This run uses the IHP SG13G2 PDK with a modified .lib file. The gates' delay, capacitance and power values were changed, so the results differ from those of the original IHP SG13G2. The other PDK files (.lef, .gds, wire RC) are unchanged.

## config.mk

```make
export PLATFORM = ihp-sg13g2
export DESIGN_NAME = seven_seg_scan_driver
export DESIGN_NICKNAME = d
export VERILOG_FILES = /design/src/rtl/seven_seg_pkg.sv /design/src/rtl/hex_to_seven_seg.sv /design/src/rtl/seven_seg_scan_driver.sv
export SDC_FILE = /design/constraint.sdc
export NUM_CORES = 1
export LEC_CHECK = 0
export BUFFER_PORTS_ARGS = -buffer_cell sg13g2_buf_2
export CAP_MARGIN = 0
export CORE_AREA = 18 18 84 99
export DETAILED_ROUTE_END_ITERATION = 8
export DIE_AREA = 0 0 102 117
export LIB_FILES = /design/modified/sg13g2_stdcell_typ_1p20V_25C.lib
export PLACE_DENSITY = 0.74
export SLEW_MARGIN = 0
export SYNTH_ARGS = -nofsm -noshare
export SYNTH_HDL_FRONTEND = slang
export SYNTH_SLANG_ARGS = --single-unit
```

## constraint.sdc

```tcl
create_clock -name div_clock -period 2.44 [get_ports div_clock]
set_input_delay 0 -clock div_clock [delete_from_list [all_inputs] [get_ports div_clock]]
set_output_delay 0 -clock div_clock [all_outputs]
set_load 0.01 [all_outputs]
```

## src/rtl/seven_seg_pkg.sv

```systemverilog
// seven_seg_pkg: shared seven-segment constants and the active-low hex glyph table.
package seven_seg_pkg;
  localparam logic [6:0] SEG_BLANK = 7'h7F;
  // Entry n is the gfedcba pattern for hex value n.
  localparam logic [15:0][6:0] HEX_SEG = {
    7'h0E, 7'h06, 7'h21, 7'h46, 7'h03, 7'h08, 7'h10, 7'h00,
    7'h78, 7'h02, 7'h12, 7'h19, 7'h30, 7'h24, 7'h79, 7'h40
  };
  function automatic int dwell_len(input int bright_w);
    return 1 << bright_w;
  endfunction
endpackage

```

## src/rtl/hex_to_seven_seg.sv

```systemverilog
// hex_to_seven_seg: combinational 4-bit value to active-low seven-segment pattern.
module hex_to_seven_seg
  import seven_seg_pkg::*;
(
  input  logic [3:0] value,
  output logic [6:0] seg
);
  assign seg = HEX_SEG[value];
endmodule

```

## src/rtl/seven_seg_scan_driver.sv

```systemverilog
// seven_seg_scan_driver: time-multiplexed common-anode display scanner with
// per-digit enable, PWM brightness, leading-zero suppression and scan enable.
module seven_seg_scan_driver
  import seven_seg_pkg::*;
#(
  parameter int DIGITS   = 4,
  parameter int BRIGHT_W = 2
) (
  input  logic                  div_clock,
  input  logic                  reset,
  input  logic                  enable,
  input  logic [4*DIGITS-1:0]   digits,
  input  logic [DIGITS-1:0]     digit_en,
  input  logic [DIGITS-1:0]     dp_in,
  input  logic                  lz_en,
  input  logic [BRIGHT_W-1:0]   brightness,
  output logic [DIGITS-1:0]     anode,
  output logic [6:0]            seg,
  output logic                  dp
);
  localparam int IW    = $clog2(DIGITS);
  localparam int DWELL = dwell_len(BRIGHT_W);
  logic [BRIGHT_W-1:0] dwell_cnt;
  logic [IW-1:0]       idx;
  logic [3:0]          nib [DIGITS];
  logic [DIGITS-1:0]   sup;
  logic                chain, start, wrap, lit;
  logic [6:0]          dec, hold_seg, cur_seg;
  logic                hold_dp, hold_sup, cur_dp, cur_sup;
  for (genvar g = 0; g < DIGITS; g++) begin : g_nib
    assign nib[g] = digits[4*g +: 4];
  end
  // A digit is suppressed when it and every digit above it are zero; digit 0 never is.
  always_comb begin
    chain = lz_en;
    sup   = '0;
    for (int i = DIGITS - 1; i > 0; i--) begin
      chain  = chain & (nib[i] == 4'h0);
      sup[i] = chain;
    end
  end
  hex_to_seven_seg u_dec (.value(nib[idx]), .seg(dec));
  // Slot content is taken live at slot start and held for the rest of the slot.
  always_comb begin
    start   = dwell_cnt == '0;
    wrap    = dwell_cnt == BRIGHT_W'(DWELL - 1);
    cur_seg = start ? dec : hold_seg;
    cur_dp  = start ? dp_in[idx] : hold_dp;
    cur_sup = start ? sup[idx] : hold_sup;
    lit     = enable & digit_en[idx] & (dwell_cnt < brightness) & ~cur_sup;
  end
  always_ff @(posedge div_clock or negedge reset) begin
    if (!reset) begin
      dwell_cnt <= '0;
      idx       <= '0;
      hold_seg  <= SEG_BLANK;
      hold_dp   <= 1'b0;
      hold_sup  <= 1'b0;
      anode     <= '1;
      seg       <= SEG_BLANK;
      dp        <= 1'b1;
    end else begin
      if (enable) begin
        dwell_cnt <= wrap ? '0 : dwell_cnt + 1'b1;
        if (wrap) idx <= idx == IW'(DIGITS - 1) ? '0 : idx + 1'b1;
      end
      if (start) begin
        hold_seg <= dec;
        hold_dp  <= dp_in[idx];
        hold_sup <= sup[idx];
      end
      anode <= lit ? ~(DIGITS'(1) << idx) : '1;
      seg   <= lit ? cur_seg : SEG_BLANK;
      dp    <= lit ? ~cur_dp : 1'b1;
    end
  end
endmodule

```

## ihp-sg13g2_excerpts/config.mk

```make
# Excerpt of ihp-sg13g2/config.mk
# A value set with ?= is a default, which the design's own settings replace.
export DONT_USE_CELLS += \
sg13g2_lgcp_1 \
sg13g2_sighold \
sg13g2_slgcp_1 \
sg13g2_dfrbp_2
export CORE_MARGIN ?= 17.5
export PLACE_DENSITY ?= 0.65
export MIN_ROUTING_LAYER    ?= Metal2
export MAX_ROUTING_LAYER    ?= Metal5
```

## ihp-sg13g2_excerpts/tech.lef

```lef
# Excerpt of ihp-sg13g2/lef/sg13g2_tech.lef
LAYER Metal1
  TYPE ROUTING ;
  DIRECTION HORIZONTAL ;
  PITCH 0.42 ;
  WIDTH 0.16 ;
END Metal1
LAYER Metal2
  TYPE ROUTING ;
  DIRECTION VERTICAL ;
  PITCH 0.48 ;
  WIDTH 0.20 ;
END Metal2
LAYER Metal3
  TYPE ROUTING ;
  DIRECTION HORIZONTAL ;
  PITCH 0.42 ;
  WIDTH 0.20 ;
END Metal3
LAYER Metal4
  TYPE ROUTING ;
  DIRECTION VERTICAL ;
  PITCH 0.48 ;
  WIDTH 0.20 ;
END Metal4
LAYER Metal5
  TYPE ROUTING ;
  DIRECTION HORIZONTAL ;
  PITCH 0.42 ;
  WIDTH 0.20 ;
END Metal5
# Excerpt of ihp-sg13g2/lef/sg13g2_stdcell.lef
SITE CoreSite
  CLASS CORE ;
  SIZE 0.48 BY 3.78 ;
END CoreSite
```

## ihp-sg13g2_excerpts/setRC.tcl

```tcl
# Excerpt of ihp-sg13g2/setRC.tcl
# kohm/um and pF/um, for estimates until the routed wires are extracted.
set_layer_rc -layer Metal2 -resistance 2.53519E-03 -capacitance 1.69121E-04
set_layer_rc -layer Metal3 -resistance 1.54329E-03 -capacitance 1.82832E-04
set_layer_rc -layer Metal4 -resistance 6.31424E-04 -capacitance 1.66454E-04
set_layer_rc -layer Metal5 -resistance 6.84051E-04 -capacitance 8.57431E-05
set_wire_rc -signal -resistance 2.07259E-03 -capacitance 1.73072E-04
set_wire_rc -clock -resistance 2.48603E-03 -capacitance 1.44812E-04
```

## ihp-sg13g2_excerpts/modified/cells.lib

```liberty
/* modified .lib (not the original values) */
/* An excerpt, not the whole library; the values are the modified ones that the flow read. Cells:
   for some kinds of gate, the type with the most total area after synthesis (run 1). Some cells of
   the worst setup path after synthesis (run 1) are included. Delay tables are given for some arcs
   of that path, cut to the rows and columns near its slews and loads. Of an arc's conditions, only
   those that set its delay on the path are kept. Further tables are examples, with their first few
   index points only. Other cells, attributes and tables are omitted. */
/* /design/modified/sg13g2_stdcell_typ_1p20V_25C.lib (modified) */
library (sg13g2_stdcell_typ_1p20V_25C) {
  delay_model : table_lookup;
  capacitive_load_unit (1,pf);
  leakage_power_unit : "1pW";
  time_unit : "1ns";
  voltage_unit : "1V";
  nom_voltage : 1.2;
  power_lut_template (POWER_7x7ds1) {
    variable_1 : input_transition_time;
    variable_2 : total_output_net_capacitance;
  }
  lu_table_template (TIMING_DELAY_7x7ds1) {
    variable_1 : input_net_transition;
    variable_2 : total_output_net_capacitance;
  }
  power_lut_template (passive_POWER_7x1ds1) {
    variable_1 : input_transition_time;
  }
  cell (sg13g2_a221oi_1) {
    area : 14.5152;
    cell_leakage_power : 153.12;
    pin (Y) {
      direction : "output";
      function : "!((A1*A2)+(B1*B2)+C1)";
      timing () {
        related_pin : "B1";
        timing_sense : negative_unate;
        timing_type : combinational;
        when : "(A1 * !A2 * B2 * !C1)";
        cell_rise (TIMING_DELAY_7x7ds1) {
          index_1 ("0.0186, 0.0966");
          index_2 ("0.001, 0.0234");
          values ( \
            "0.0677593, 0.210325", \
            "0.0866945, 0.231425" \
          );
        }
      }
    }
    pin (A1) {
      direction : "input";
      capacitance : 0.00243257;
    }
    pin (A2) {
      direction : "input";
      capacitance : 0.00246203;
    }
    pin (B1) {
      direction : "input";
      capacitance : 0.00239811;
    }
    pin (B2) {
      direction : "input";
      capacitance : 0.00247688;
    }
    pin (C1) {
      direction : "input";
      capacitance : 0.00234184;
    }
  }
  cell (sg13g2_and2_1) {
    area : 9.072;
    cell_leakage_power : 112.84;
    pin (X) {
      direction : "output";
      function : "(A*B)";
      timing () {
        related_pin : "A";
        timing_sense : positive_unate;
        timing_type : combinational;
        cell_rise (TIMING_DELAY_7x7ds1) {
          index_1 ("0.0186, 0.0966");
          index_2 ("0.001, 0.0234, 0.039");
          values ( \
            "0.0729272, 0.14859, 0.196664", \
            "0.108336, 0.18507, 0.233059" \
          );
        }
      }
      internal_power () {
        related_pin : "B";
        rise_power (POWER_7x7ds1) {
          index_1 ("0.0186, 0.0966, 0.174");
          index_2 ("0.001, 0.0234, 0.039");
          values ( \
            "0.00794628, 0.00835555, 0.00835794", \
            "0.00769558, 0.00806195, 0.00815991", \
            "0.00764991, 0.00795531, 0.00799066" \
          );
        }
      }
    }
    pin (A) {
      direction : "input";
      capacitance : 0.00239001;
    }
    pin (B) {
      direction : "input";
      capacitance : 0.00238395;
    }
  }
  cell (sg13g2_buf_16) {
    area : 45.36;
    cell_leakage_power : 748.111;
    pin (X) {
      direction : "output";
      function : "A";
      timing () {
        related_pin : "A";
        timing_sense : positive_unate;
        timing_type : combinational;
        cell_rise (TIMING_DELAY_7x7ds1) {
          index_1 ("0.0966, 0.174, 0.3294, 0.6408");
          index_2 ("0.001, 0.3744");
          values ( \
            "0.0739519, 0.133333", \
            "0.0932405, 0.154214", \
            "0.12129, 0.185627", \
            "0.159841, 0.232262" \
          );
        }
      }
    }
    pin (A) {
      direction : "input";
      capacitance : 0.0184139;
    }
  }
  cell (sg13g2_dfrbpq_1) {
    area : 48.9888;
    cell_leakage_power : 382.887;
    pin (Q) {
      direction : "output";
      function : "IQ";
      timing () {
        related_pin : "CLK";
        timing_sense : non_unate;
        timing_type : rising_edge;
        cell_rise (TIMING_DELAY_7x7ds1) {
          index_1 ("0.0186, 0.0966, 0.174");
          index_2 ("0.0234, 0.039, 0.0648");
          values ( \
            "0.274729, 0.328441, 0.41756", \
            "0.32203, 0.375886, 0.464561", \
            "0.35371, 0.407552, 0.496213" \
          );
        }
      }
    }
    pin (CLK) {
      direction : "input";
      capacitance : 0.00243732;
      internal_power () {
        rise_power (passive_POWER_7x1ds1) {
          index_1 ("0.0186, 0.0966");
          values ( \
            "0.00916884, 0.00884821" \
          );
        }
      }
    }
    pin (D) {
      direction : "input";
      capacitance : 0.00124927;
    }
    pin (RESET_B) {
      direction : "input";
      capacitance : 0.00447626;
    }
    ff (IQ,IQN) {
      clear : "RESET_B'";
      clocked_on : "CLK";
      next_state : "D";
    }
  }
  cell (sg13g2_inv_1) {
    area : 5.4432;
    cell_leakage_power : 42.2121;
    pin (Y) {
      direction : "output";
      function : "!(A)";
      timing () {
        related_pin : "A";
        timing_sense : negative_unate;
        timing_type : combinational;
        cell_rise (TIMING_DELAY_7x7ds1) {
          index_1 ("0.0186, 0.0966, 0.174");
          index_2 ("0.001, 0.0234, 0.039");
          values ( \
            "0.0141896, 0.0585789, 0.0884145", \
            "0.027485, 0.0878915, 0.118916", \
            "0.0341269, 0.111111, 0.145754" \
          );
        }
      }
    }
    pin (A) {
      direction : "input";
      capacitance : 0.00286745;
    }
  }
  cell (sg13g2_mux4_1) {
    area : 38.1024;
    cell_leakage_power : 246.437;
    pin (X) {
      direction : "output";
      function : "(A0*(!S0*!S1))+(A1*(S0*!S1))+(A2*(!S0*S1))+(A3*(S0*S1))";
      timing () {
        related_pin : "S0";
        timing_sense : negative_unate;
        timing_type : combinational;
        when : "(A2 * !A3 * S1)";
        cell_fall (TIMING_DELAY_7x7ds1) {
          index_1 ("0.0186, 0.0966");
          index_2 ("0.001, 0.0234, 0.039");
          values ( \
            "0.214319, 0.303357, 0.347606", \
            "0.257871, 0.346754, 0.391122" \
          );
        }
      }
      internal_power () {
        related_pin : "S1";
        rise_power (POWER_7x7ds1) {
          index_1 ("0.0186, 0.0966");
          index_2 ("0.001, 0.0234");
          values ( \
            "0.00438752, 0.00456405", \
            "0.00456062, 0.00477444" \
          );
        }
      }
    }
    pin (A0) {
      direction : "input";
      capacitance : 0.00272675;
    }
    pin (A1) {
      direction : "input";
      capacitance : 0.00270455;
    }
    pin (A2) {
      direction : "input";
      capacitance : 0.00272543;
    }
    pin (A3) {
      direction : "input";
      capacitance : 0.00278595;
    }
    pin (S0) {
      direction : "input";
      capacitance : 0.0080838;
    }
    pin (S1) {
      direction : "input";
      capacitance : 0.00491769;
    }
  }
  cell (sg13g2_nand2b_1) {
    area : 9.072;
    cell_leakage_power : 132.477;
    pin (Y) {
      direction : "output";
      function : "!(!A_N*B)";
      timing () {
        related_pin : "A_N";
        timing_sense : positive_unate;
        timing_type : combinational;
        cell_rise (TIMING_DELAY_7x7ds1) {
          index_1 ("0.0186, 0.0966, 0.174");
          index_2 ("0.001, 0.0234");
          values ( \
            "0.0416719, 0.0940504", \
            "0.0683529, 0.121188", \
            "0.08518, 0.138498" \
          );
        }
      }
    }
    pin (A_N) {
      direction : "input";
      capacitance : 0.00228702;
    }
    pin (B) {
      direction : "input";
      capacitance : 0.00308588;
    }
  }
  cell (sg13g2_nor2_1) {
    area : 7.2576;
    cell_leakage_power : 45.6079;
    pin (Y) {
      direction : "output";
      function : "!(A+B)";
      timing () {
        related_pin : "A";
        timing_sense : negative_unate;
        timing_type : combinational;
        cell_rise (TIMING_DELAY_7x7ds1) {
          index_1 ("0.0186, 0.0966");
          index_2 ("0.001, 0.0234");
          values ( \
            "0.0520154, 0.214417", \
            "0.0813571, 0.25301" \
          );
        }
      }
    }
    pin (A) {
      direction : "input";
      capacitance : 0.00316231;
    }
    pin (B) {
      direction : "input";
      capacitance : 0.00303582;
    }
  }
  cell (sg13g2_o21ai_1) {
    area : 9.072;
    cell_leakage_power : 102.578;
    pin (Y) {
      direction : "output";
      function : "!((A1+A2)*B1)";
      timing () {
        related_pin : "A1";
        timing_sense : negative_unate;
        timing_type : combinational;
        cell_rise (TIMING_DELAY_7x7ds1) {
          index_1 ("0.0186, 0.0966, 0.174");
          index_2 ("0.001, 0.0234, 0.039");
          values ( \
            "0.062831, 0.210209, 0.311125", \
            "0.0896274, 0.24067, 0.341852", \
            "0.107051, 0.266739, 0.368291" \
          );
        }
      }
    }
    pin (A1) {
      direction : "input";
      capacitance : 0.00333783;
    }
    pin (A2) {
      direction : "input";
      capacitance : 0.00330719;
    }
    pin (B1) {
      direction : "input";
      capacitance : 0.00317753;
    }
  }
  cell (sg13g2_or2_1) {
    area : 9.072;
    cell_leakage_power : 66.6391;
    pin (X) {
      direction : "output";
      function : "(A+B)";
      timing () {
        related_pin : "A";
        timing_sense : positive_unate;
        timing_type : combinational;
        cell_rise (TIMING_DELAY_7x7ds1) {
          index_1 ("0.0186, 0.0966, 0.174");
          index_2 ("0.001, 0.0234");
          values ( \
            "0.0704584, 0.152926", \
            "0.116913, 0.200035", \
            "0.146871, 0.23108" \
          );
        }
      }
    }
    pin (A) {
      direction : "input";
      capacitance : 0.00192563;
    }
    pin (B) {
      direction : "input";
      capacitance : 0.00179175;
    }
  }
  cell (sg13g2_xnor2_1) {
    area : 14.5152;
    cell_leakage_power : 101.279;
    pin (Y) {
      direction : "output";
      function : "!(A^B)";
    }
    pin (A) {
      direction : "input";
      capacitance : 0.00455365;
    }
    pin (B) {
      direction : "input";
      capacitance : 0.00412153;
    }
  }
  cell (sg13g2_xor2_1) {
    area : 14.5152;
    pin (X) {
      direction : "output";
      function : "(A^B)";
      timing () {
        related_pin : "A";
        timing_sense : positive_unate;
        timing_type : combinational;
        when : "!B";
        cell_fall (TIMING_DELAY_7x7ds1) {
          index_1 ("0.0186, 0.0966");
          index_2 ("0.001, 0.0234");
          values ( \
            "0.0999289, 0.170077", \
            "0.132903, 0.204207" \
          );
        }
      }
    }
    pin (A) {
      direction : "input";
      capacitance : 0.00465367;
    }
    pin (B) {
      direction : "input";
      capacitance : 0.00415984;
    }
  }
}
```

The following results are with the modified .lib, not the original.
Yosys cells after proc, flatten, opt, wreduce, memory -nomap -nowiden
Memory sizes are Yosys's and may differ from the RTL's.
Index checks and enable logic that the tools add are counted.
{"block": "word_totals", "register_bits": 25, "latch_bits": 0, "ramBits": 0, "rom_bits": 112, "in_bits": 30, "out_inout_bits": 12, "elab_cells": 51, "n_memories": 1}
{"name": "(name not given)", "depth": 16, "word_bits": 7, "read_ports": 1, "rd_ports_with_merged_regs": 0, "write_ports": 0, "line": "hex_to_seven_seg.sv:8", "text": "assign seg = HEX_SEG[value];"}
{"block": "classes", "addsub": 2, "mul": 0, "div_mod_pow": 0, "order_cmp": 4, "n_eq_ne": 2, "n_shift": 1, "muxes": 18, "bitwise_logic": 10, "n_reduce_logical": 5}
{"cell": "$mux W7", "count": 3}
{"cell": "$logic_not A4 Y1", "count": 3}
{"cell": "$mux W4", "count": 3}
{"cell": "$bmux W4 S2", "count": 1}
{"cell": "$and A1 B1 Y1", "count": 6}
{"cell": "$bmux W1 S2", "count": 3}
{"cell": "$mux W1", "count": 6}
{"cell": "$lt A4 B5 Y1 const B", "count": 1}
{"cell": "$add A2 B1 Y2 const B", "count": 2}
{"cell": "$eq A2 B2 Y1 const B", "count": 2}
{"cell": "$mux W2", "count": 2}
{"cell": "$not A4 Y4", "count": 1}
{"cell": "$shl A1 B2 Y4 const A", "count": 1}
{"cell": "$ge A3 B3 Y1 const B", "count": 1}
{"cell": "$lt A2 B3 Y1 const B", "count": 1}
{"cell": "$not A2 Y3", "count": 1}
{"cell": "$logic_not A2 Y1", "count": 1}
{"cell": "$lt A2 B2 Y1", "count": 1}
{"cell": "$not A1 Y1", "count": 2}
{"cell": "$reduce_and A2 Y1", "count": 1}

Logic depth before layout (Yosys ltp)
Gate-level depths: netlist (run 1).
{"block": "depth", "depth_word": 10, "mapped_depth": 7, "ltp_nobuf": 5}

Hierarchy
Synthesis (run 1) repeated with hierarchy kept, for this count alone.
{"block": "unflattened", "cells_unflattened": 155, "area_unflattened_um2": 2570.9}
{"mod": "seven_seg_scan_driver", "n_inst": 1, "cells_each": 119, "area_per_inst_um2": 2229.9, "seq_area_each_um2": 1224.7}
{"mod": "hex_to_seven_seg", "n_inst": 1, "cells_each": 36, "area_per_inst_um2": 341.0, "seq_area_each_um2": 0.0}

Worst setup path after synthesis (run 1)
Ideal clock, no wire load.
{"block": "synth_timing", "path_kind": "reg-to-reg", "from": "reg idx[0]", "to": "reg seg[3]", "setup_time_ns": 0.146, "arrival_time_ns": 1.057, "required_time_ns": 2.294, "path_slack_ns": 1.237, "path_stages_with_launch": 7, "path_buffers": 2, "period_less_slack_ns": 1.203, "cell_sequence": "dfrbpq_1 buf_16 mux4_1 buf_4 xor2_1 a221oi_1 and2_1"}
{"block": "synth_between", "elab_chain_cells": 8, "word_cells_on_any_way": 17, "classes_between": "mux: 11; bitwise: 5; memory: 1"}
{"element": "start, declared", "line": "seven_seg_scan_driver.sv:24", "text": "logic [IW-1:0] idx;"}
{"element": "start signal, assigned", "line": "seven_seg_scan_driver.sv:65", "text": "if (wrap) idx <= idx == IW'(DIGITS - 1) ? '0 : idx + 1'b1;"}
{"element": "$not A2 Y3 (implied by the code)", "line": "seven_seg_scan_driver.sv:42", "text": "hex_to_seven_seg u_dec (.value(nib[idx]), .seg(dec));"}
{"element": "$bmux W4 S2", "line": "seven_seg_scan_driver.sv:42"}
{"element": "$mux W4 (implied by the code) (2 in a row)", "line": "seven_seg_scan_driver.sv:42"}
{"element": "$mem_v2 Z16 W7"}
{"element": "$mux W7 (implied by the code)", "line": "hex_to_seven_seg.sv:8"}
{"element": "$mux W7"}
{"element": "$mux W7 (*)", "line": "seven_seg_scan_driver.sv:73", "text": "seg <= lit ? cur_seg : SEG_BLANK;"}
{"element": "end signal, assigned", "line": "seven_seg_scan_driver.sv:73"}
{"element": "end, declared", "line": "seven_seg_scan_driver.sv:18", "text": "output logic [6:0] seg,"}
Mark *: on every way between the ends. The rest lies on a longest branch, timed or not. The select of a mux whose other input is x is not followed.
A chain may end at the register's enable or synchronous reset.

Worst setup path in the final report (run 1)
{"block": "layout_timing", "from": "reg idx[0]", "to": "reg seg[1]"}
The elaborated chain is that of the path after synthesis.

The excerpt's cells in the synthesized netlist (run 1)
{"cell_type": "dfrbpq_1", "count": 25, "area_um2": 1224.7}
{"cell_type": "mux4_1", "count": 6, "area_um2": 228.6}
{"cell_type": "and2_1", "count": 11, "area_um2": 99.8}
{"cell_type": "inv_1", "count": 16, "area_um2": 87.1}
{"cell_type": "a221oi_1", "count": 5, "area_um2": 72.6}
{"cell_type": "nand2b_1", "count": 7, "area_um2": 63.5}
{"cell_type": "nor2_1", "count": 7, "area_um2": 50.8}
{"cell_type": "buf_16", "count": 1, "area_um2": 45.4}
{"cell_type": "o21ai_1", "count": 5, "area_um2": 45.4}
{"cell_type": "xnor2_1", "count": 3, "area_um2": 43.5}
{"cell_type": "xor2_1", "count": 2, "area_um2": 29.0}
{"cell_type": "or2_1", "count": 3, "area_um2": 27.2}
{"cell_type": "types not in the excerpt (18)", "count": 44, "area_um2": 449.9}
{"cell_type": "all cells", "count": 135, "area_um2": 2467.5}

Slew, load and delay along the worst setup path after synthesis (run 1)
Ideal clock, no wire load.
{"block": "synth_path_start", "path_kind": "reg-to-reg", "launch_clk_at_ns": 0.0000}
{"cell_type": "dfrbpq_1", "pins": "CLK to Q", "edge_in_out": "rise to rise", "input_slew_ns": 0.0000, "load_pF": 0.0380, "arc_delay_ns": 0.3136}
{"cell_type": "buf_16", "pins": "A to X", "edge_in_out": "rise to rise", "input_slew_ns": 0.2003, "load_pF": 0.0517, "arc_delay_ns": 0.1064}
{"cell_type": "mux4_1", "pins": "S0 to X", "edge_in_out": "rise to fall", "input_slew_ns": 0.0277, "load_pF": 0.0061, "arc_delay_ns": 0.2396}
{"cell_type": "buf_4", "pins": "A to X", "edge_in_out": "fall to fall", "input_slew_ns": 0.0528, "load_pF": 0.0282, "arc_delay_ns": 0.0773}
{"cell_type": "xor2_1", "pins": "A to X", "edge_in_out": "fall to fall", "input_slew_ns": 0.0294, "load_pF": 0.0053, "arc_delay_ns": 0.1181}
{"cell_type": "a221oi_1", "pins": "B1 to Y", "edge_in_out": "fall to rise", "input_slew_ns": 0.0772, "load_pF": 0.0036, "arc_delay_ns": 0.0989}
{"cell_type": "and2_1", "pins": "A to X", "edge_in_out": "rise to rise", "input_slew_ns": 0.0823, "load_pF": 0.0012, "arc_delay_ns": 0.1026}
{"block": "synth_capture", "arrival_time_ns": 1.0565, "required_time_ns": 2.2939, "path_slack_ns": 1.2373}

The following results are with the modified .lib, not the original.
==> results.md, run 1 <==
- Hold Vio Cnt, Final: 0
- Routability congestion estimate: between 0.5 and 0.6
- Post-CTS Resized: 0
- Area contributors post-synth: dfrbpq_1, mux4_1, and2_1, inv_1, a221oi_1
- Final setup TNS: 0 ns
- R2R cell count: 6
- Ports: 42
- Later-pin clock latency in the skew report: about 0.15 ns
- Final nets: approximately 220
- Area occupied by multi-input gates: ~1000 um2
- Most common cell in the synthesized netlist: dfrbpq_1
- CTS clock-pin slew for the worst setup and hold paths: 0.04 ns
- Worst vdd ir: between 0.005 and 0.006 V
- Post-route core utilization: 0.555
- Initial Util: 0.473
- Register area: between 1000 and 1500 um2
- Pwr Density: ~470 nW/um2
- Crit-path max FO: 8
- First-pass GRT wire length: approximately 7200 um
- Final antenna-violating net count: 0
- H-tree depth: 2
- WL final: between 4000 and 5000 um
- Max Cap Violations: 0
- Library cells used by synthesis: 30
- Crit path time final: 1.43 ns
- Dpl cell area: approximately 2800 um2
- Worst EP arrival: ~1.4 ns
- Worst-Margin Slew: 0.341 ns
- Root Driver: buf_4
- Die ar.: roughly 12000 um2
- Synth warn: 1
- Worst setup EP type: register
- Critical path's slowest cell: dfrbpq_1
- DRC errors left: 0
- Yosys reg bits: 25
- HP Class: in2reg
- Core box area: 5220 um2
- Synth area leader: dfrbpq_1
- Die Span Y: between 100 and 150 um
- Rows: 21
- CTS Buf Count: 5
- Worst setup margin: ~1 ns
- Share of the synthesized area in the top cell type: 0.496
- Hold buffers post-CTS: 0
- DR iter-0 viols: 71
- Global-route usage over all layers: 0.0568
- Crit path required time: between 2 and 2.5 ns
- Area grow syn2layout: 17.5%
- Crit-path cells: mux4_1 > buf_1 > nand2b_1 > o21ai_1 > a221oi_1 > and2_1
- FMAX: ~700 MHz
- Largest net degree at the start of global routing: 9
- Mapped Area: between 2000 and 2500 um2
- Synth cell count leaders: dfrbpq_1, inv_1, and2_1
- Crit Path Class: reg2reg
- Detailed placement HPWL: about 3800 um
- Clock Path Buffers: 2
- Via Count: between 1000 and 1500
- CTS tree: done
- Pins over their fanout limit: 0
- Startpoint types: register
- P_leak: roughly 110 nW
- GRT overflow: 0
- Fillers: just over 300
- Final worst-path cycle share: 0.585
- TAP cells: 0
- Endpoints failing setup: 0
- Post-synthesis sequential area ratio: 0.496
- # clock sinks: 25
- Final Skew: roughly 0.0036 ns
- Wire per inst: around 25 um
- I/O Buffers: 41
- CP max stage delay: 0.39 ns
- Setup slack at placement: slightly above 1 ns
- Slew HR: 0.864
- Most used flip-flop cell after synthesis: dfrbpq_1
- Antenna Cells: 0
- Pins Over Slew Limit: 0
- Share of cells above drive strength 1: 0.269
- Die width: 102 um
- Initial antenna violation count: 0
- Hold depth: 2
- Outcome: completed
- Via density: approximately 6
- Mapped Cells: roughly 140
- RSZ-0062 raised after global routing: false
- Mean Syn Cell Area: between 15 and 20 um2
- # Post-CTS Setup Buffers: 0
- Design Area, Final: between 2000 and 3000 um2
- DRT Pass-1 Iters: 4
- Number of global-route vias before repair: 1119
- Synthesized Nets: roughly 170
[cells in the final DEF (no fill, tap or decap), types with 4 or more instances in the layout]
cell type,instances
a221oi_1,5
buf_2,41
inv_1,16
buf_4,5
and2_1,11
mux4_1,6
nor2_1,7
nand2b_1,7
buf_1,13
a21oi_1,5
nor3_1,4
dfrbpq_1,25
nand2_1,7
o21ai_1,5
[logic make-up (layout without fill, tap and decap cells)]
group	Yosys count	in the layout	synth area share
AND/OR/NAND/NOR	55	55	0.210
flip-flops	25	25	0.496
buffers and inverters	24	75	0.0787
AO/OA/AOI/OAI	19	19	0.0853
multiplexers	7	7	0.100
XOR/XNOR	5	5	0.0294
[critical path, delay by kind of cell, from the launching register on]
kind / cells / cell delay, ns
buf+inv: 1 / 0.12
mux: 1 / 0.38
compound gates: 2 / 0.20
simple gates: 2 / 0.18
flops: 1 / 0.39
[per-layer routing]
metal   wire (um)  part of all wire  global-route usage  vias to the layer above
Metal5          0                 0                   0                        -
Metal4        205             0.045                   0                        0
Metal3       1700              0.37              0.0725                       39
Metal2       2660              0.58               0.168                      489
Metal1          -                 -                   -                      588
[area by class of cell]
class	instances	area share
repair buffers	51	0.153
multi-input cells	86	0.362
inverters	16	0.0300
flip-flops and latches	25	0.422
clock buffers	8	0.0325
[path summary, 6_finish.rpt]
path,start,endpoint,slack (ns)
max in group asynchronous,reset,hold_seg[6],2.01
setup reg to reg,idx[0],seg[1],1.01
setup / recovery,idx[0],seg[1],1.01
hold reg to reg,hold_seg[0],hold_seg[0],0.32
hold / removal,enable,dwell_cnt[0],0.02
min in group asynchronous,reset,idx[1],0.07
[power breakdown]
group          switching, mW  total (mW)  internal, mW
Combinational          0.276       0.513         0.236
Sequential            0.0590       0.671         0.612
Clock                 0.0781       0.177        0.0992
[sequential cells by signal, indices dropped and copies added, names as in the netlist]
register,flops
dp,1
hold_sup,1
dwell_cnt,2
anode,4
idx,2
hold_dp,1
seg,7
hold_seg,7
[through the flow]
step                hold slack, ns  instances  power, mW
finish                      0.0153        186       1.36
global route                0.0114        186       1.46
CTS                         0.0130        186       1.37
detailed placement           0.170        178       1.19
global placement             0.169        178       1.17
floorplan                   0.0876        135       1.08
No activity file was read; power rests on OpenSTA's default activity.
==> run 2: changes to the inputs <==
==> constraint.sdc (replaced) <==
create_clock -name div_clock -period 1.32 [get_ports div_clock]
set_input_delay 0 -clock div_clock [delete_from_list [all_inputs] [get_ports div_clock]]
set_output_delay 0 -clock div_clock [all_outputs]
set_load 0.01 [all_outputs]
The following results are with the modified .lib, not the original.
==> run 2 against run 1 <==
- sequential cell count unchanged
- worst setup slack worse by 0.95 ns
- largest power group unchanged
- cell area rose by 3.8%
==> results.md, run 2 (synthesis results as in run 1) <==
- First-pass GRT wire length: just over 8000 um
- Final setup TNS: 0 ns
- Final hold slack: ~0.018 ns
- Design Area, Final: approximately 3000 um2
- R2r startpoint: idx[0]
- DRT Pass-1 Iters: 4
- Antenna Cells: 0
- Outcome: completed
- Detailed placement HPWL: 4050 um
- Area grow syn2layout: 21.9%
- Final antenna-violating net count: 0
- Worst EP arrival: around 1.3 ns
- CTS Buf Count: 5
- WL final: 4940 um
- Max Cap Violations: 0
- R2R cell count: 8
- P_leak: 107 nW
- Routability congestion estimate: between 0.5 and 0.6
- CTS tree: done
- DR iter-0 viols: 89
- Via density: approximately 6
- Metal4 wire len: approximately 240 um
- Number of global-route vias before repair: around 1200
- Worst vdd ir: 0.0112 V
- Core box area: between 5000 and 6000 um2
- Post-route core utilization: 0.576
- Worst setup EP type: register
- Slew HR: 0.917
- Die ar.: around 12000 um2
- Final nets: about 230
- DRC errors left: 0
- Most frequent cells in the layout: buf_2, dfrbpq_1, buf_1
- Metal2 GRT Util: 0.177
- Crit-path max FO: 8
- Crit path required time: 1.33 ns
- Final Skew: between 0.007 and 0.008 ns
- Dpl cell area: about 2900 um2
- Worst Hold End: dwell_cnt[0]
- Final worst-path cycle share: 0.953
- Hold path startpoint: enable
- Startpoint types: register
- Root Driver: buf_4
- Commonest non-fill, non-tap cell in the layout: buf_2
- Hold Vio Cnt, Final: 0
- # clock sinks: 25
- Wire per inst: about 25 um
- Global-route usage over all layers: 0.0620
- Metal2 WL: 2820 um
- TAP cells: 0
- DR WL Metal3: 1870 um
- Initial antenna violation count: 0
- I/O Buffers: 41
- Setup slack at placement: approximately 0.05 ns
- Rows: 21
- Grt Metal3 use: 0.0800
- Crit path time final: about 1.3 ns
- Pins Over Slew Limit: 0
- Hold depth: 2
- Pwr Density: between 800 and 900 nW/um2
- Crit Path Class: reg2reg
- CTS clock-pin slew for the worst setup and hold paths: roughly 0.040 ns
- Largest net degree at the start of global routing: 9
- Initial Util: 0.473
- Most used routing layer in global routing: Metal2
- Later-pin clock latency in the skew report: roughly 0.15 ns
- Worst-Margin Slew: roughly 0.21 ns
- Share of cells above drive strength 1: 0.273
- Clock Path Buffers: 2
- Die width: about 100 um
- GRT overflow: 0
- H-tree depth: 2
- Ports: 42
- Reg2reg end: seg[2]
- Grt Metal4 use: 0.00573
- Die Span Y: 117 um
- Endpoints failing setup: 0
- Worst setup margin: between 0.06 and 0.07 ns
- Via Count: around 1200
- Largest regs: hold_seg: 7 flops, seg: 7 flops, anode: 4 flops
- R2r setup slk: 0.06 ns
- FMAX: between 700 and 800 MHz
- HP Class: in2reg
- Pins over their fanout limit: 0
-- run 2: final cells by class --
class / count / area (um2)
Fill cell: 297 / 2210
Multi-Input combinational cell: 86 / 1050
Timing Repair Buffer: 63 / 553
Sequential cell: 25 / 1220
Clock buffer: 8 / 94.3
Inverter: 16 / 87.1
-- run 2: critical path: stages, from the launching register on --
cell      delay (ns)
dfrbpq_1        0.24
buf_8           0.08
mux4_1          0.31
buf_1           0.08
buf_1           0.06
nand2b_1        0.08
a221oi_1        0.10
a21o_1          0.07
and2_1          0.09
-- run 2: metal layers --
layer,share of wire,vias to the layer above
Metal4,0.049,0
Metal3,0.38,33
Metal5,0,-
Metal1,-,613
Metal2,0.57,508
-- run 2: through the flow --
step / power (mW) / cells
3_5_place_dp: 2.26 / 182
5_1_grt: 2.85 / 198
3_3_place_gp: 2.21 / 182
6_report: 2.65 / 198
2_1_floorplan: 2.00 / 135
4_1_cts: 2.61 / 190
-- run 2: worst max-delay path by stage --
| stage | to | slack [ns] | start |
|---|---|---|---|
| 2_1_floorplan | seg[3] | 0.12 | idx[0] |
| 3_3_place_gp | anode[3] | 0.07 | idx[1] |
| 3_5_place_dp | anode[2] | 0.05 | idx[1] |
| 4_1_cts | anode[2] | 0.02 | idx[1] |
| 5_1_grt | seg[2] | -0.008 | idx[0] |
| 6_report | seg[2] | 0.06 | idx[0] |
-- run 2: power by group --
group / total (mW) / switching, mW / internal [mW]
clock: 0.346 / 0.162 / 0.184
combinational: 1.11 / 0.586 / 0.522
sequential: 1.20 / 0.0683 / 1.13
total: 2.65 / 0.816 / 1.84
-- run 2: timing repair --
item,4_1_cts,5_1_grt
gates resized for setup,0,1
setup endpoints to repair,0,10
setup buffers,0,8
hold buffers,0,0
==> run 3: changes to the inputs <==
--- a/config.mk
+++ b/config.mk
@@ -12,6 +12,7 @@
 export DIE_AREA = 0 0 102 117
 export LIB_FILES = /design/modified/sg13g2_stdcell_typ_1p20V_25C.lib
 export PLACE_DENSITY = 0.74
+export RECOVER_POWER = 100
 export SLEW_MARGIN = 0
 export SYNTH_ARGS = -nofsm -noshare
 export SYNTH_HDL_FRONTEND = slang
The following results are with the modified .lib, not the original.
==> run 3 against run 2 <==
- clock power barely moved
- global-route usage did not move
- cell count did not move
- worst setup slack improved by 0.0021 ns
- sequential cell count did not move
- register-to-register slack barely moved
- clock-buffer cell count did not move
- critical path depth did not move
- critical path type unchanged
- largest cell class unchanged
- highest routed layer unchanged
==> results.md, run 3 (synthesis results as in run 1) <==
- Outcome: completed
- Area grow syn2layout: 20.6%
- Via density: 5.84
- P_leak: roughly 110 nW
- Startpoint types: register
- CTS Buf Count: 5
- I/O Buffers: 41
- DRT Pass-1 Iters: 4
- Crit path time final: about 1.3 ns
- Die Span Y: approximately 120 um
- Worst vdd ir: ~0.011 V
- Most used cell, CP: buf_1
- Fillers: about 300
- Register area: ~1200 um2
- Crit Path Class: reg2reg
- Hold Vio Cnt, Final: 0
- Endpoints failing setup: 0
- Crit-path cells: buf_8 > mux4_1 > buf_1 > buf_1 > nand2b_1 > a221oi_1 > a21o_1 > and2_1
- Worst setup margin: approximately 0.064 ns
- Initial antenna violation count: 0
- Number of global-route vias before repair: 1206
- CTS clock-pin slew for the worst setup and hold paths: about 0.040 ns
- First-pass GRT wire length: approximately 8000 um
- Design Area, Final: 2980 um2
- Hold buffers post-CTS: 0
- Clock Path Buffers: 2
- Final hold slack: between 0.015 and 0.02 ns
- Final worst-path cycle share: 0.952
- Pins Over Slew Limit: 0
- Total power: approximately 2.6 mW
- Wire per inst: ~25 um
- Die width: 102 um
- Dpl cell area: roughly 2900 um2
- Largest regs: hold_seg: 7 flops, seg: 7 flops, anode: 4 flops
- Pwr Density: between 800 and 900 nW/um2
- Final nets: 227
- Initial Util: 0.473
- Largest net degree at the start of global routing: 9
- Critical path's slowest cell: mux4_1
- Most frequent cells in the layout: buf_1, buf_2, dfrbpq_1
- Rows: 21
- Critical path buffers and inverters: 3
- DR iter-0 viols: roughly 70
- Final Skew: 0.00814 ns
- Worst setup EP type: register
- Final antenna-violating net count: 0
- Global-route usage over all layers: 0.0620
- CP delay by family, top: multiplexers
- CP max stage delay: about 0.31 ns
- Slew HR: 0.917
- Crit-path max FO: 8
- Antenna Cells: 0
- CTS tree: done
- Share of cells above drive strength 1: 0.197
- WL final: about 4900 um
- Later-pin clock latency in the skew report: ~0.15 ns
- Worst EP arrival: 1.26 ns
- Die ar.: between 10000 and 15000 um2
- Crit path required time: roughly 1.3 ns
- Worst-Margin Slew: between 0.2 and 0.25 ns
- TAP cells: 0
- Via Count: approximately 1200
- Final setup TNS: 0 ns
- # clock sinks: 25
- Commonest non-fill, non-tap cell in the layout: buf_1
- DRC errors left: 0
- Area occupied by multi-input gates: about 1000 um2
- H-tree depth: 2
- Root Driver: buf_4
- HP Class: in2reg
- Routability congestion estimate: between 0.5 and 0.6
- Core box area: 5220 um2
- FMAX: between 700 and 800 MHz
- Pins over their fanout limit: 0
- Detailed placement HPWL: just over 4000 um
- GRT overflow: 0
- Setup slack at placement: just under 0.05 ns
- Ports: 42
- Max Cap Violations: 0
[run 3: cell count changes in the layout (fill, tap and decap cells not counted)]
cell / before / now
nor3_1: 4 / 5
buf_2: 44 / 30
buf_1: 21 / 35
nor3_2: 1 / 0
[run 3: per-layer routing]
layer   track usage  up-vias  wire (um)
Metal1            -      613          -
Metal2        0.177      511       2820
Metal3       0.0800       33       1870
Metal4      0.00573        0        231
Metal5            0        -          0
[run 3: final cells by class]
cell class,instances,area share
repair buffers,63,0.177
multi-input cells,86,0.350
flip-flops and latches,25,0.412
clock buffers,8,0.0317
inverters,16,0.0293
[run 3: worst register-to-register path, stage by stage (launching register included)]
cell and delay, ns:
dfrbpq_1 0.24, buf_8 0.08, mux4_1 0.31, buf_1 0.08, buf_1 0.06, nand2b_1 0.08, a221oi_1 0.10, a21o_1 0.07
and2_1 0.09
[run 3: final timing paths]
| path | start | slack (ns) | end | cells past startpoint |
|---|---|---|---|---|
| worst max-delay path | idx[0] | 0.06 | seg[2] | 8 |
| worst min-delay path | enable | 0.02 | dwell_cnt[0] | 2 |
| worst max register to register | idx[0] | 0.06 | seg[2] | 8 |
| worst min register to register | hold_seg[6] | 0.32 | hold_seg[6] | 2 |
| max in group asynchronous | reset | 1.00 | hold_seg[5] | 2 |
| min in group asynchronous | reset | 0.08 | anode[2] | 1 |
[run 3: where the power goes]
part | switching [mW] | internal (mW) | total, mW
clock network | 0.162 | 0.184 | 0.346
registers | 0.0683 | 1.13 | 1.20
logic | 0.582 | 0.506 | 1.09
total | 0.812 | 1.82 | 2.63
[run 3: what timing repair did]
| action | 4_1_cts | 5_1_grt |
|---|---|---|
| resized for setup | 0 | 1 |
| setup endpoints to repair | 0 | 10 |
| setup buffers | 0 | 8 |
[run 3: per-stage QoR]
| step | util | instances |
|---|---|---|
| 5_1_grt | 0.570 | 198 |
| 4_1_cts | 0.564 | 190 |
| 3_3_place_gp | 0.546 | 182 |
| 2_1_floorplan | - | 135 |
| 6_report | 0.570 | 198 |
| 3_5_place_dp | 0.546 | 182 |
